### src/rtl/fxu_rs_bank.sv
// Reservation-station bank for the FXU: holds dispatched ops, snoops the CDB for
// missing operands and issues the lowest-index ready entry each cycle.
module fxu_rs_bank #(
    parameter int unsigned N_RS    = 4,
    parameter int unsigned RS_BASE = 0
) (
    input  logic        clk,
    input  logic        reset,
    input  logic        d_valid,
    input  logic [3:0]  d_op,
    input  logic        d_rdy0,
    input  logic [15:0] d_val0,
    input  logic [5:0]  d_tag0,
    input  logic        d_rdy1,
    input  logic [15:0] d_val1,
    input  logic [5:0]  d_tag1,
    output logic        d_full,
    output logic [5:0]  d_rs_num,
    input  logic        cdb_valid,
    input  logic [5:0]  cdb_rs_num,
    input  logic [15:0] cdb_data,
    input  logic        fxu_busy,
    output logic        valid,
    output logic [5:0]  rs_num,
    output logic [3:0]  op,
    output logic [15:0] val0,
    output logic [15:0] val1
);

    localparam int unsigned IdxW = (N_RS > 1) ? $clog2(N_RS) : 1;

    typedef enum logic [1:0] {StFree, StWait, StReady, StIssued} rs_state_e;

    rs_state_e   st_q   [N_RS];
    rs_state_e   st_d   [N_RS];
    logic [3:0]  op_q   [N_RS];
    logic [3:0]  op_d   [N_RS];
    logic        rdy0_q [N_RS];
    logic        rdy0_d [N_RS];
    logic        rdy1_q [N_RS];
    logic        rdy1_d [N_RS];
    logic [15:0] val0_q [N_RS];
    logic [15:0] val0_d [N_RS];
    logic [15:0] val1_q [N_RS];
    logic [15:0] val1_d [N_RS];
    logic [5:0]  tag0_q [N_RS];
    logic [5:0]  tag0_d [N_RS];
    logic [5:0]  tag1_q [N_RS];
    logic [5:0]  tag1_d [N_RS];

    logic            free_found;
    logic            ready_found;
    logic [IdxW-1:0] alloc_idx;
    logic [IdxW-1:0] iss_idx;
    logic            accept;
    logic            d_hit0;
    logic            d_hit1;
    logic            new_rdy0;
    logic            new_rdy1;
    logic [15:0]     new_val0;
    logic [15:0]     new_val1;

    // Priority encoders over registered state only.
    always_comb begin
        free_found  = 1'b0;
        ready_found = 1'b0;
        alloc_idx   = '0;
        iss_idx     = '0;
        for (int unsigned k = 0; k < N_RS; k++) begin
            if (st_q[k] == StFree && !free_found) begin
                free_found = 1'b1;
                alloc_idx  = IdxW'(k);
            end
            if (st_q[k] == StReady && !ready_found) begin
                ready_found = 1'b1;
                iss_idx     = IdxW'(k);
            end
        end
    end

    always_comb begin
        d_full   = !free_found;
        d_rs_num = 6'(RS_BASE) + 6'(alloc_idx);
        accept   = d_valid && free_found;
        valid    = ready_found && !fxu_busy;
        rs_num   = 6'(RS_BASE) + 6'(iss_idx);
        op       = op_q[iss_idx];
        val0     = val0_q[iss_idx];
        val1     = val1_q[iss_idx];
    end

    // A pending operand whose producer is on the CDB this cycle is captured at allocation.
    always_comb begin
        d_hit0   = cdb_valid && (cdb_rs_num == d_tag0);
        d_hit1   = cdb_valid && (cdb_rs_num == d_tag1);
        new_rdy0 = d_rdy0 || d_hit0;
        new_rdy1 = d_rdy1 || d_hit1;
        new_val0 = d_rdy0 ? d_val0 : cdb_data;
        new_val1 = d_rdy1 ? d_val1 : cdb_data;
    end

    always_comb begin
        for (int unsigned k = 0; k < N_RS; k++) begin
            st_d[k]   = st_q[k];
            op_d[k]   = op_q[k];
            rdy0_d[k] = rdy0_q[k];
            rdy1_d[k] = rdy1_q[k];
            val0_d[k] = val0_q[k];
            val1_d[k] = val1_q[k];
            tag0_d[k] = tag0_q[k];
            tag1_d[k] = tag1_q[k];
            unique case (st_q[k])
                StFree: begin
                    if (accept && alloc_idx == IdxW'(k)) begin
                        op_d[k]   = d_op;
                        rdy0_d[k] = new_rdy0;
                        rdy1_d[k] = new_rdy1;
                        val0_d[k] = new_val0;
                        val1_d[k] = new_val1;
                        tag0_d[k] = d_tag0;
                        tag1_d[k] = d_tag1;
                        st_d[k]   = (new_rdy0 && new_rdy1) ? StReady : StWait;
                    end
                end
                StWait: begin
                    if (!rdy0_q[k] && cdb_valid && cdb_rs_num == tag0_q[k]) begin
                        rdy0_d[k] = 1'b1;
                        val0_d[k] = cdb_data;
                    end
                    if (!rdy1_q[k] && cdb_valid && cdb_rs_num == tag1_q[k]) begin
                        rdy1_d[k] = 1'b1;
                        val1_d[k] = cdb_data;
                    end
                    if (rdy0_d[k] && rdy1_d[k]) begin
                        st_d[k] = StReady;
                    end
                end
                StReady: begin
                    if (valid && iss_idx == IdxW'(k)) begin
                        st_d[k] = StIssued;
                    end
                end
                StIssued: begin
                    // Only the entry's own tag frees it, keeping tags unique in flight.
                    if (cdb_valid && cdb_rs_num == 6'(RS_BASE + k)) begin
                        st_d[k] = StFree;
                    end
                end
                default: st_d[k] = StFree;
            endcase
        end
    end

    always_ff @(posedge clk) begin
        for (int unsigned k = 0; k < N_RS; k++) begin
            if (reset) begin
                st_q[k]   <= StFree;
                rdy0_q[k] <= 1'b0;
                rdy1_q[k] <= 1'b0;
            end else begin
                st_q[k]   <= st_d[k];
                rdy0_q[k] <= rdy0_d[k];
                rdy1_q[k] <= rdy1_d[k];
            end
        end
    end

    // Payload needs no reset: it is only observed once the entry leaves StFree.
    always_ff @(posedge clk) begin
        for (int unsigned k = 0; k < N_RS; k++) begin
            op_q[k]   <= op_d[k];
            val0_q[k] <= val0_d[k];
            val1_q[k] <= val1_d[k];
            tag0_q[k] <= tag0_d[k];
            tag1_q[k] <= tag1_d[k];
        end
    end

endmodule
### config.mk
export PLATFORM = ihp-sg13g2
export DESIGN_NAME = fxu_rs_bank
export DESIGN_NICKNAME = d
export VERILOG_FILES = /design/src/rtl/fxu_rs_bank.sv
export SDC_FILE = /design/constraint.sdc
export NUM_CORES = 1
export LEC_CHECK = 0
export CAP_MARGIN = 15
export CORE_ASPECT_RATIO = 0.7
export CORE_MARGIN = 24
export CORE_UTILIZATION = 35
export DETAILED_ROUTE_END_ITERATION = 12
export DONT_BUFFER_PORTS = 1
export PLACE_DENSITY = 0.59
export SLEW_MARGIN = 40
export SYNTH_ARGS = -nofsm -noshare
export SYNTH_HDL_FRONTEND = slang
export SYNTH_SLANG_ARGS = --single-unit
### constraint.sdc
create_clock -name clk -period 4.2 [get_ports clk]
set_input_delay 0.84 -clock clk [delete_from_list [all_inputs] [get_ports clk]]
set_output_delay 0.84 -clock clk [all_outputs]
set_load 0.005 [all_outputs]
Yosys cells after proc, flatten, opt, wreduce, memory -nomap -nowiden:

Memories as Yosys holds them, arrays and structs flattened.
Cells that the tools add are included.

* output and inout port bits: 50
* memories kept: 8
* register bits after elaboration: 0
* input port bits: 77
* word-level logic and storage cells: 307
* bits in writable memories: 208

Memory list
* val0_q: depth 4, bits a word 16, read ports 1, clocked after Yosys merged registers in 0, wr ports 4, RTL line 42 `logic [15:0] val0_q [N_RS];`
* val1_q: depth 4, bits a word 16, read ports 1, clocked after Yosys merged registers in 0, wr ports 4, RTL line 44 `logic [15:0] val1_q [N_RS];`
* tag0_q: depth 4, bits a word 6, read ports 4, clocked after Yosys merged registers in 0, wr ports 4, RTL line 46 `logic [5:0] tag0_q [N_RS];`
* tag1_q: depth 4, bits a word 6, read ports 4, clocked after Yosys merged registers in 0, wr ports 4, RTL line 48 `logic [5:0] tag1_q [N_RS];`
* op_q: depth 4, bits a word 4, read ports 1, clocked after Yosys merged registers in 0, wr ports 1, RTL line 36 `logic [3:0] op_q [N_RS];`
* st_q: depth 4, bits a word 2, read ports 4, clocked after Yosys merged registers in 0, wr ports 4, RTL line 34 `rs_state_e st_q [N_RS];`
* +2 memories

* bitwise gates (word level): 12
* equality and inequality tests: 63
* reductions and logical operators: 83
* mux-type cells: 141

Operators with widths (number)
* 16-bit 2-to-1 mux: 18
* 16-bit case mux with 2 select lines: 8
* 6-bit 2-to-1 mux: 16
* 6-bit == test: 10
* 2-bit 2-to-1 mux: 28
* 2-bit inequality test, second input constant: 28
* 1-bit 2-to-1 mux: 48
* 4-bit 2-to-1 mux: 11
* 1-bit logical AND: 43
* 2-bit case mux with 4 select lines: 4
* 2-bit == test, second input constant: 12
* 3-bit AND reduction: 8
* 1-bit logical NOT: 16
* 1-bit case mux with 2 select lines: 8
* 2-bit by 1-bit == test with 1-bit output, second input constant: 6
* 6-bit by 2-bit == test with 1-bit output, second input constant: 2
* 2-bit logical NOT: 6
* 1-bit OR: 12
* 4-bit OR reduction: 3
* 2-bit AND reduction: 4
* 6-bit by 1-bit == test with 1-bit output, second input constant: 1
* 6-bit logical NOT: 1
* 1-bit inequality test, second input constant: 4
* 1-bit logical OR: 2

Longest topological paths before layout:

Gate-level depths: netlist (run 1).
An unclocked memory read counts as a cell.

* depth in word-level cells: 20
* gate-level depth with buffers: 11
* gate-level depth less buffers: 6

Worst setup path after synthesis (run 1):

OpenSTA, ideal clock, no wires.

* path type: input to register
* start point: input cdb_rs_num[5]
* end point: memory val0_q[0][10]
* path buffers: 3
* path slack: 2173 ps
* stages on the path: 9
* required time: 4078 ps
* setup time: 122 ps
* arrival: 1905 ps
* path through: buf_16 xor2_1 nor4_2 nand4_1 o21ai_1 nor2b_2 buf_8 buf_16 mux2_1

RTL lines
* start: declaration: RTL line 20 `input logic [5:0] cdb_rs_num,`
* end: declaration: RTL line 42

==> results of run 1 <==
[kinds of logic (layout without fill, tap and decap cells)]
kind of cell | after synthesis | in the layout
mux | 357 | 357
flops | 208 | 208
simple gates | 117 | 117
buf+inv | 115 | 107
xor+xnor | 61 | 61
compound gates | 49 | 49
other cells | 2 | 216
[power groups by stage]
stage                     Clock (mW)  Combinational, mW  Sequential, mW
after floorplan                    0               1.65            4.14
after global placement             0               1.86            4.28
after global routing            1.85               2.02            4.32
after detailed placement           0               1.87            4.28
after CTS                       1.78               1.88            4.26
final                           1.76               1.86            4.25
[through the flow]
step	instance area, um2	instances
floorplan	22900	1123
global placement	22000	1082
detailed placement	22000	1082
CTS	23500	1115
global route	23500	1115
finish	23500	1115
[layout make-up]
cell class	count	area, um2	share of cell area [%]
sequential	208	10200	43.3
multi-input combinational	584	9760	41.5
tie	216	1570	6.67
clock buffer	33	1500	6.37
timing repair buffer	55	399	1.70
inverter	19	103	0.440
[routing by layer]
layer / routed length, um / part of all wire [%] / GRT usage [%]
Metal5: 0 / 0 / 0
Metal4: 418 / 0.95 / 0
Metal3: 23300 / 53 / 12.7
Metal2: 20400 / 46 / 13.5
[layout by cell type, fill, tap and decap left out, types with 8 or more instances in the layout]
| cell | instances |
|---|---|
| sg13g2_mux2_1 | 315 |
| sg13g2_dfrbpq_1 | 208 |
| sg13g2_tiehi | 208 |
| sg13g2_buf_1 | 55 |
| sg13g2_xnor2_1 | 43 |
| sg13g2_mux4_1 | 36 |
| sg13g2_buf_16 | 33 |
| sg13g2_nor2_1 | 20 |
| sg13g2_inv_1 | 19 |
| sg13g2_xor2_1 | 18 |
| sg13g2_nand2_1 | 17 |
| sg13g2_a21oi_1 | 15 |
| sg13g2_nand2b_1 | 14 |
| sg13g2_nand4_1 | 13 |
| sg13g2_o21ai_1 | 12 |
| sg13g2_nor3_1 | 11 |
| sg13g2_a221oi_1 | 9 |
| sg13g2_or2_1 | 8 |
| sg13g2_tielo | 8 |
[cell usage after synthesis (12+ instances only)]
library cell	n
sg13g2_xor2_1	18
sg13g2_mux4_1	36
sg13g2_nand2b_1	14
sg13g2_nand2_1	17
sg13g2_mux2_1	315
sg13g2_o21ai_1	12
sg13g2_buf_4	21
sg13g2_a21oi_1	15
sg13g2_buf_1	38
sg13g2_buf_2	21
sg13g2_buf_8	12
sg13g2_xnor2_1	43
sg13g2_nor2_1	20
sg13g2_inv_1	19
sg13g2_dfrbpq_1	208
sg13g2_nand4_1	13
[sequential cells by signal (all words and copies together) (netlist names)]
| register | flops |
|---|---|
| val0_q | 64 |
| val1_q | 64 |
| tag0_q | 24 |
| tag1_q | 24 |
| op_q | 16 |
| st_q | 8 |
| rdy0_q | 4 |
| rdy1_q | 4 |
[path summary, 6_finish.rpt]
path / start / end / slack (ps) / cells past startpoint
max: st_q[3][0]$_SDFFE_PP0P_ / op[3] / 1220 / 5
min: val1_q[2][9]$_DFFE_PP_ / val1_q[2][9]$_DFFE_PP_ / 310 / 1
max reg2reg: st_q[1][1]$_SDFFE_PP0P_ / val0_q[2][2]$_DFFE_PP_ / 2100 / 8
min reg2reg: val1_q[2][9]$_DFFE_PP_ / val1_q[2][9]$_DFFE_PP_ / 310 / 1
[critical path, cell delays in order (launching register included)]
cell	delay [ps]
sg13g2_dfrbpq_1	270
sg13g2_inv_1	120
sg13g2_nand3_1	90
sg13g2_a21oi_1	580
sg13g2_buf_1	470
sg13g2_mux4_1	360
==> results_dict.tcl, run 1 <==
set metrics [dict create \
    run_status "finished clean" \
    num-nets-final 1192 \
    fp-row-count 53 \
    mappedNetlistArea_mm2 0.0213 \
    pwr_density_cell_mw_per_mm2 335 \
    share_clk_of_total_power_pct 22.3 \
    yosys-mux-area-fraction_pct 33.8 \
    grt_max_degree 16 \
    io_buffers 0 \
    drv.max_cap_violation_count 0 \
    clock-skew-final_ps 3.12 \
    startpoint_type "register" \
    timing_worst_slew_pin_value_ps 736 \
    max_clock_freq_ghz 0.335 \
    clock_network_latency_to_the_later_pin_of_the_worst_skew_pair_ps 250 \
    core_area_mm2 0.0590 \
    crit_path_end_kind "output pin" \
    numClockSinks 208 \
    setup_viol 0 \
    slew_headroom_pct 70.6 \
    io_count 127 \
    drv_fanout 0 \
    synth_compound_area_share_pct 2.50 \
    final_critical_path_setup_slack_ps 1220 \
    final.period_utilization_pct 71.0 \
    internal_power_mw 6.20 \
    critPathKind "reg2out" \
    post_synth.cell_area_avg_um2 23.4 \
    placer_congestion 0.511 \
    num_tap_cells 0 \
    cts_inserted_buffers 31 \
    main_combinational_cell_family_by_area_after_synthesis "multiplexers" \
    period_needed_ps 2980 \
    seq_power_share_pct 54.0 \
    number_of_global_route_vias_before_repair 7775 \
    tritoncts "built" \
    overall_die_height_um 254 \
    final.setup.tns_ps 0 \
    route.detailed.vias_per_inst 6.28 \
    cts-root-buf "sg13g2_buf_16" \
    drt-total-wl_mm 44.1 \
    antennaDiodeCount 0 \
    fp.dieArea_mm2 0.0872 \
    die_w_um 343 \
    postSynthRegisterBits 208 \
    timing.final.hold_violations 0 \
    synthesis.instances 909 \
    switching_power_share_of_the_total_pct 21.1 \
    wl_per_cell_um 39.6 \
    hold_path.class "reg2reg" \
    net-switching-power_mw 1.66 \
    track_usage_pct 6.54 \
    drt_iter0_drc 284 \
    worst_ir_drop_vdd_mv 4.05 \
    antenna_found_initial 0 \
    synth_top_cell_area_share_pct 47.8 \
    cts-root-to-sink-buffers 3 \
    ys_seq_area_share_pct 47.8 \
    power.total_mw 7.87 \
    dr.pass1.iters 4 \
    initial_core_utilization_pct 36.1 \
    rsz0062_at_grt "false" \
    cts.repair.resized 0 \
    cells_taking_the_most_area_after_synthesis "sg13g2_dfrbpq_1, sg13g2_mux2_1, sg13g2_mux4_1" \
    hpwl_mm 33.8 \
    cts.reportedPaths.clkPinSlew_ps 30 \
    power_leakage_nw 2370 \
    drive_gt1_share_pct 4.30 \
    worst_hold_slack_across_all_endpoints_ps 315 \
    remaining_drc_errors 0 \
    drtAntennaViolNets 0 \
    fillers 3496 \
    final_core_utilization_pct 39.8 \
    worst-endpoint-required_ps 3360 \
    yosys_most_used_dff "sg13g2_dfrbpq_1" \
    grt_pass1_wl_mm 63.4 \
    post-synth-top-area-cell "sg13g2_dfrbpq_1" \
    critPathMaxFanout 8 \
    synthSimpleGateAreaFrac_pct 5.31 \
    critical_path_arrival_ps 2140 \
    post-place-ws_ps 1400 \
    share_comb_of_total_power_pct 23.6 \
    synthesis_warnings 1 \
    synth-xor-area-share_pct 4.16 \
    via_count_of_the_routed_design 7000 \
    report.final.slew_viol_count 0 \
    area_growth_syn_to_layout_pct 10.4 \
    ctsHoldBuffers 0 \
    number_of_unique_standard_cell_types_used_by_synthesis 38 \
    setup_bufs_post_cts 0 \
    grt_remaining_overflow 0 \
    cts_htree_levels 2 \
]
(Power assumes the default switching activity.)
==> run 2: changes to the inputs <==
--- a/config.mk
+++ b/config.mk
@@ -11,7 +11,7 @@
 export CORE_UTILIZATION = 35
 export DETAILED_ROUTE_END_ITERATION = 12
 export DONT_BUFFER_PORTS = 1
-export PLACE_DENSITY = 0.59
+export PLACE_DENSITY = 0.61
 export SLEW_MARGIN = 40
 export SYNTH_ARGS = -nofsm -noshare
 export SYNTH_HDL_FRONTEND = slang
==> constraint.sdc (replaced) <==
create_clock -name clk -period 2.55 [get_ports clk]
set_input_delay 0.51 -clock clk [delete_from_list [all_inputs] [get_ports clk]]
set_output_delay 0.51 -clock clk [all_outputs]
set_load 0.005 [all_outputs]
==> results_dict.tcl, run 2 (synthesis gave the netlist of run 1 again) <==
set metrics [dict create \
    seq_power_share_pct 54.1 \
    final.period_utilization_pct 90.8 \
    worst_hold_slack_across_all_endpoints_ps 313 \
    reg2reg_from "st_q[3][1]$_SDFFE_PP0P_" \
    slew_headroom_pct 79.1 \
    wl_per_cell_um 39.1 \
    startpoint_type "register" \
    overall_die_height_um 254 \
    hpwl_mm 34.3 \
    grt_remaining_overflow 0 \
    drtAntennaViolNets 0 \
    top_regs "val0_q (64), val1_q (64)" \
    min-delay-start "reset" \
    grt_pass1_wl_mm 63.8 \
    grt_max_degree 16 \
    cts.repair.resized 0 \
    io_count 127 \
    tritoncts "built" \
    remaining_drc_errors 0 \
    core_area_mm2 0.0590 \
    switching_power_share_of_the_total_pct 21.2 \
    cts.reportedPaths.clkPinSlew_ps 30 \
    net-switching-power_mw 2.76 \
    setup_viol 0 \
    final_common_cell "sg13g2_mux2_1" \
    worst-endpoint-required_ps 2040 \
    critical-path-slowest-cell "sg13g2_mux4_1" \
    drive_gt1_share_pct 5.18 \
    num_tap_cells 0 \
    pwr_density_cell_mw_per_mm2 551 \
    cts-root-to-sink-buffers 3 \
    io_buffers 0 \
    crit_path_max_incr_delay_ps 380 \
    max_clock_freq_ghz 0.432 \
    initial_core_utilization_pct 36.1 \
    timing_worst_slew_pin_value_ps 523 \
    drv.max_cap_violation_count 0 \
    antennaDiodeCount 0 \
    cts-root-buf "sg13g2_buf_16" \
    critPathKind "reg2out" \
    final_cell_mix "sg13g2_mux2_1, sg13g2_dfrbpq_1, sg13g2_tiehi" \
    cts_inserted_buffers 31 \
    cts_htree_levels 2 \
    power_leakage_nw 2370 \
    hold_path.class "in2reg" \
    fillers 3498 \
    timing.final.hold_violations 0 \
    run_status "finished clean" \
    report.final.slew_viol_count 0 \
    dr.pass1.iters 4 \
    drv_fanout 0 \
    share_comb_of_total_power_pct 23.6 \
    internal_power_mw 10.2 \
    critical_path_arrival_ps 1810 \
    clock-skew-final_ps 7.12 \
    final.setup.tns_ps 0 \
    share_clk_of_total_power_pct 22.3 \
    clock_network_latency_to_the_later_pin_of_the_worst_skew_pair_ps 250 \
    rsz0062_at_grt "false" \
    antenna_found_initial 0 \
    ctsHoldBuffers 0 \
    crit_start "st_q[2][0]$_SDFFE_PP0P_" \
    critPathMaxFanout 7 \
    crit_path_end_kind "output pin" \
    track_usage_pct 6.51 \
    die_w_um 343 \
    via_count_of_the_routed_design 7004 \
    drt_iter0_drc 264 \
    worstPathBufferInverterCount 3 \
    route.detailed.vias_per_inst 6.25 \
    period_needed_ps 2320 \
    num-nets-final 1197 \
    placer_congestion 0.516 \
    numClockSinks 208 \
    fp-row-count 53 \
    area_growth_syn_to_layout_pct 10.6 \
    drt-total-wl_mm 43.7 \
    fp.dieArea_mm2 0.0872 \
    worst_ir_drop_vdd_mv 5.89 \
    setup_bufs_post_cts 0 \
    critical_path.cell_chain "inv_1 -> nand2_1 -> nand3_1 -> a21oi_1 -> buf_2 -> buf_1 -> mux4_1" \
    number_of_global_route_vias_before_repair 7892 \
    largest_delay_contributor_family_on_the_critical_path "buffers and inverters" \
]
==> run 2: cell count changes in the layout (fill, tap and decap cells not counted) <==
cell          previous run  this run
sg13g2_buf_2             0        10
sg13g2_buf_1            55        50
==> run 2: layout make-up <==
type,instances,area [um2],area share [%]
sequential,208,10200,43.2
multi-input combinational,584,9760,41.4
tie,216,1570,6.65
clock buffer,33,1500,6.35
timing repair buffer,60,454,1.92
inverter,19,103,0.439
==> run 2: path summary, 6_finish.rpt <==
check / to / cells after the start / slack (ps)
max: val1[5] / 7 / 230
min: st_q[1][0]$_SDFFE_PP0P_ / 1 / 310
max reg2reg: val1_q[3][9]$_DFFE_PP_ / 7 / 570
min reg2reg: val1_q[1][3]$_DFFE_PP_ / 1 / 320
==> run 2: layer usage <==
layer | up-vias | GRT usage [%] | wire [um]
Metal5 | - | 0 | 0
Metal3 | 44 | 12.6 | 23100
Metal2 | 3293 | 13.4 | 20400
Metal4 | 0 | 0 | 263
Metal1 | 3667 | - | -
==> run 2: per-stage QoR <==
stage	util, %	power, mW	setup slack (ps)	cells	area (um2)
after floorplan	-	9.53	853	1123	22900
after global placement	37.4	10.1	483	1087	22100
after detailed placement	37.4	10.2	483	1087	22100
after CTS	39.9	13.1	180	1120	23600
after global routing	39.9	13.5	38.7	1120	23600
final	39.9	13.0	235	1120	23600
==> run 2: power groups by stage <==
stage	logic, mW	registers [mW]	clock network, mW
after floorplan	2.72	6.82	0
after global placement	3.08	7.06	0
after detailed placement	3.08	7.08	0
after CTS	3.11	7.04	2.93
after global routing	3.33	7.15	3.05
final	3.06	7.02	2.89
==> run 3: changes to the inputs <==
--- a/config.mk
+++ b/config.mk
@@ -8,10 +8,10 @@
 export CAP_MARGIN = 15
 export CORE_ASPECT_RATIO = 0.7
 export CORE_MARGIN = 24
-export CORE_UTILIZATION = 35
+export CORE_UTILIZATION = 57
 export DETAILED_ROUTE_END_ITERATION = 12
 export DONT_BUFFER_PORTS = 1
-export PLACE_DENSITY = 0.61
+export PLACE_DENSITY = 0.87
 export SLEW_MARGIN = 40
 export SYNTH_ARGS = -nofsm -noshare
 export SYNTH_HDL_FRONTEND = slang
==> results_dict.tcl, run 3 (synthesis gave the netlist of run 1 again) <==
set metrics [dict create \
    ctsHoldBuffers 0 \
    final.period_utilization_pct 88.4 \
    power_leakage_nw 991 \
    startpoint_type "register" \
    crit_path_end_kind "output pin" \
    worst_ir_drop_vdd_mv 3.72 \
    critPathKind "reg2out" \
    whs_endpoint "st_q[2][0]$_SDFFE_PP0P_" \
    remaining_drc_errors 0 \
    final_critical_path_setup_slack_ps 297 \
    grt_max_degree 16 \
    final_core_utilization_pct 64.0 \
    cts_inserted_buffers 31 \
    depth_of_the_worst_register_to_register_path 7 \
    via_count_of_the_routed_design 7105 \
    placer_congestion 0.500 \
    pwr_density_cell_mw_per_mm2 543 \
    fp.dieArea_mm2 0.0585 \
    fp-row-count 42 \
    drv_fanout 0 \
    reg2reg_from "st_q[0][0]$_SDFFE_PP0P_" \
    clock-skew-final_ps 7.56 \
    hold_path.class "in2reg" \
    crit_path_max_incr_delay_ps 310 \
    timing.final.hold_violations 0 \
    cts_htree_levels 2 \
    critical-path-slowest-cell "sg13g2_nand2b_1" \
    cts.reportedPaths.clkPinSlew_ps 30 \
    max_clock_freq_ghz 0.444 \
    io_count 127 \
    setup_viol 0 \
    grt_remaining_overflow 0 \
    slew_headroom_pct 74.6 \
    antennaDiodeCount 0 \
    clock_network_latency_to_the_later_pin_of_the_worst_skew_pair_ps 300 \
    worst-endpoint-required_ps 2040 \
    flop_to_flop_setup_slack_ps 610 \
    top_regs "val0_q (64), val1_q (64)" \
    initial_core_utilization_pct 58.1 \
    track_usage_pct 8.88 \
    setup_bufs_post_cts 0 \
    numClockSinks 208 \
    min-delay-start "reset" \
    critical_path_arrival_ps 1740 \
    die_w_um 279 \
    route.detailed.vias_per_inst 6.36 \
    min_path_cells 1 \
    rsz0062_at_grt "false" \
    drv.max_cap_violation_count 0 \
    drt-total-wl_mm 40.2 \
    area_growth_syn_to_layout_pct 10.1 \
    dr.pass1.iters 4 \
    critPathMaxFanout 8 \
    final.setup.tns_ps 0 \
    grt_pass1_wl_mm 60.0 \
    tritoncts "built" \
    regToRegEndpoint "tag0_q[1][1]$_DFFE_PP_" \
    drt_iter0_drc 323 \
    num_tap_cells 0 \
    timing_worst_slew_pin_value_ps 636 \
    overall_die_height_um 210 \
    report.final.slew_viol_count 0 \
    critical_path.cell_chain "buf_1 -> nor2b_1 -> nor2b_1 -> nand2b_1 -> buf_1 -> mux4_1" \
    post-place-ws_ps 402 \
    cts-root-to-sink-buffers 3 \
    cts-root-buf "sg13g2_buf_8" \
    fillers 1665 \
    final_common_cell "sg13g2_mux2_1" \
    hpwl_mm 31.2 \
    core_area_mm2 0.0367 \
    period_needed_ps 2250 \
    final_cell_mix "sg13g2_mux2_1, sg13g2_dfrbpq_1, sg13g2_tiehi" \
    cts.repair.resized 0 \
    drive_gt1_share_pct 5.19 \
    run_status "finished clean" \
    num-nets-final 1194 \
    number_of_global_route_vias_before_repair 7721 \
    wl_per_cell_um 36.0 \
    drtAntennaViolNets 0 \
    io_buffers 0 \
    antenna_found_initial 0 \
]
run 3: changes by cell type in the layout (fill, tap and decap cells not counted), sizes merged:
cell,delta
buf,-3
run 3: worst max-delay path by stage:
stage	start	endpoint	slack [ps]	depth (start not counted)
after global placement	cdb_rs_num[3]	val0_q[0][1]$_DFFE_PP_	430	7
final	st_q[0][0]$_SDFFE_PP0P_	val0[15]	300	6
after detailed placement	cdb_rs_num[5]	val0_q[0][1]$_DFFE_PP_	400	7
after global routing	st_q[2][0]$_SDFFE_PP0P_	val0[12]	100	6
after CTS	st_q[2][0]$_SDFFE_PP0P_	val0[12]	230	6
after floorplan	cdb_rs_num[5]	val0_q[0][10]$_DFFE_PP_	850	9
run 3: per-layer routing:
| metal | global-route usage [%] | routed length (um) |
|---|---|---|
| Metal2 | 20.1 | 19800 |
| Metal3 | 15.8 | 19700 |
| Metal4 | 0.0652 | 730 |
| Metal5 | 0 | 0 |
run 3: layout make-up:
cell class                      instances  area (um2)  area share [%]
Clock buffer                           33        1390            5.92
Timing Repair Buffer                   57         448            1.91
Inverter                               19         103           0.441
Multi-Input combinational cell        584        9760            41.6
Tie cell                              216        1570            6.68
Sequential cell                       208       10200            43.4
run 3: stage by stage:
stage	instances	cell area (um2)	hold slack (ps)	total power, mW
floorplan	1123	22900	292	9.53
global placement	1084	22100	305	10.0
detailed placement	1084	22100	310	10.1
CTS	1117	23500	264	12.8
global route	1117	23500	261	13.2
finish	1117	23500	266	12.7
run 3: report_power, final:
group          total, mW  switching, mW  internal, mW
combinational       3.05           1.17          1.88
clock               2.67          0.942          1.73
sequential          7.02          0.563          6.45
run 3: worst max-delay path, delay by kind of cell, from the launching register on:
kind | cells | cell delay, ps
buffers and inverters | 2 | 450
DFF | 1 | 220
muxes | 1 | 240
and+or+nand+nor | 3 | 520
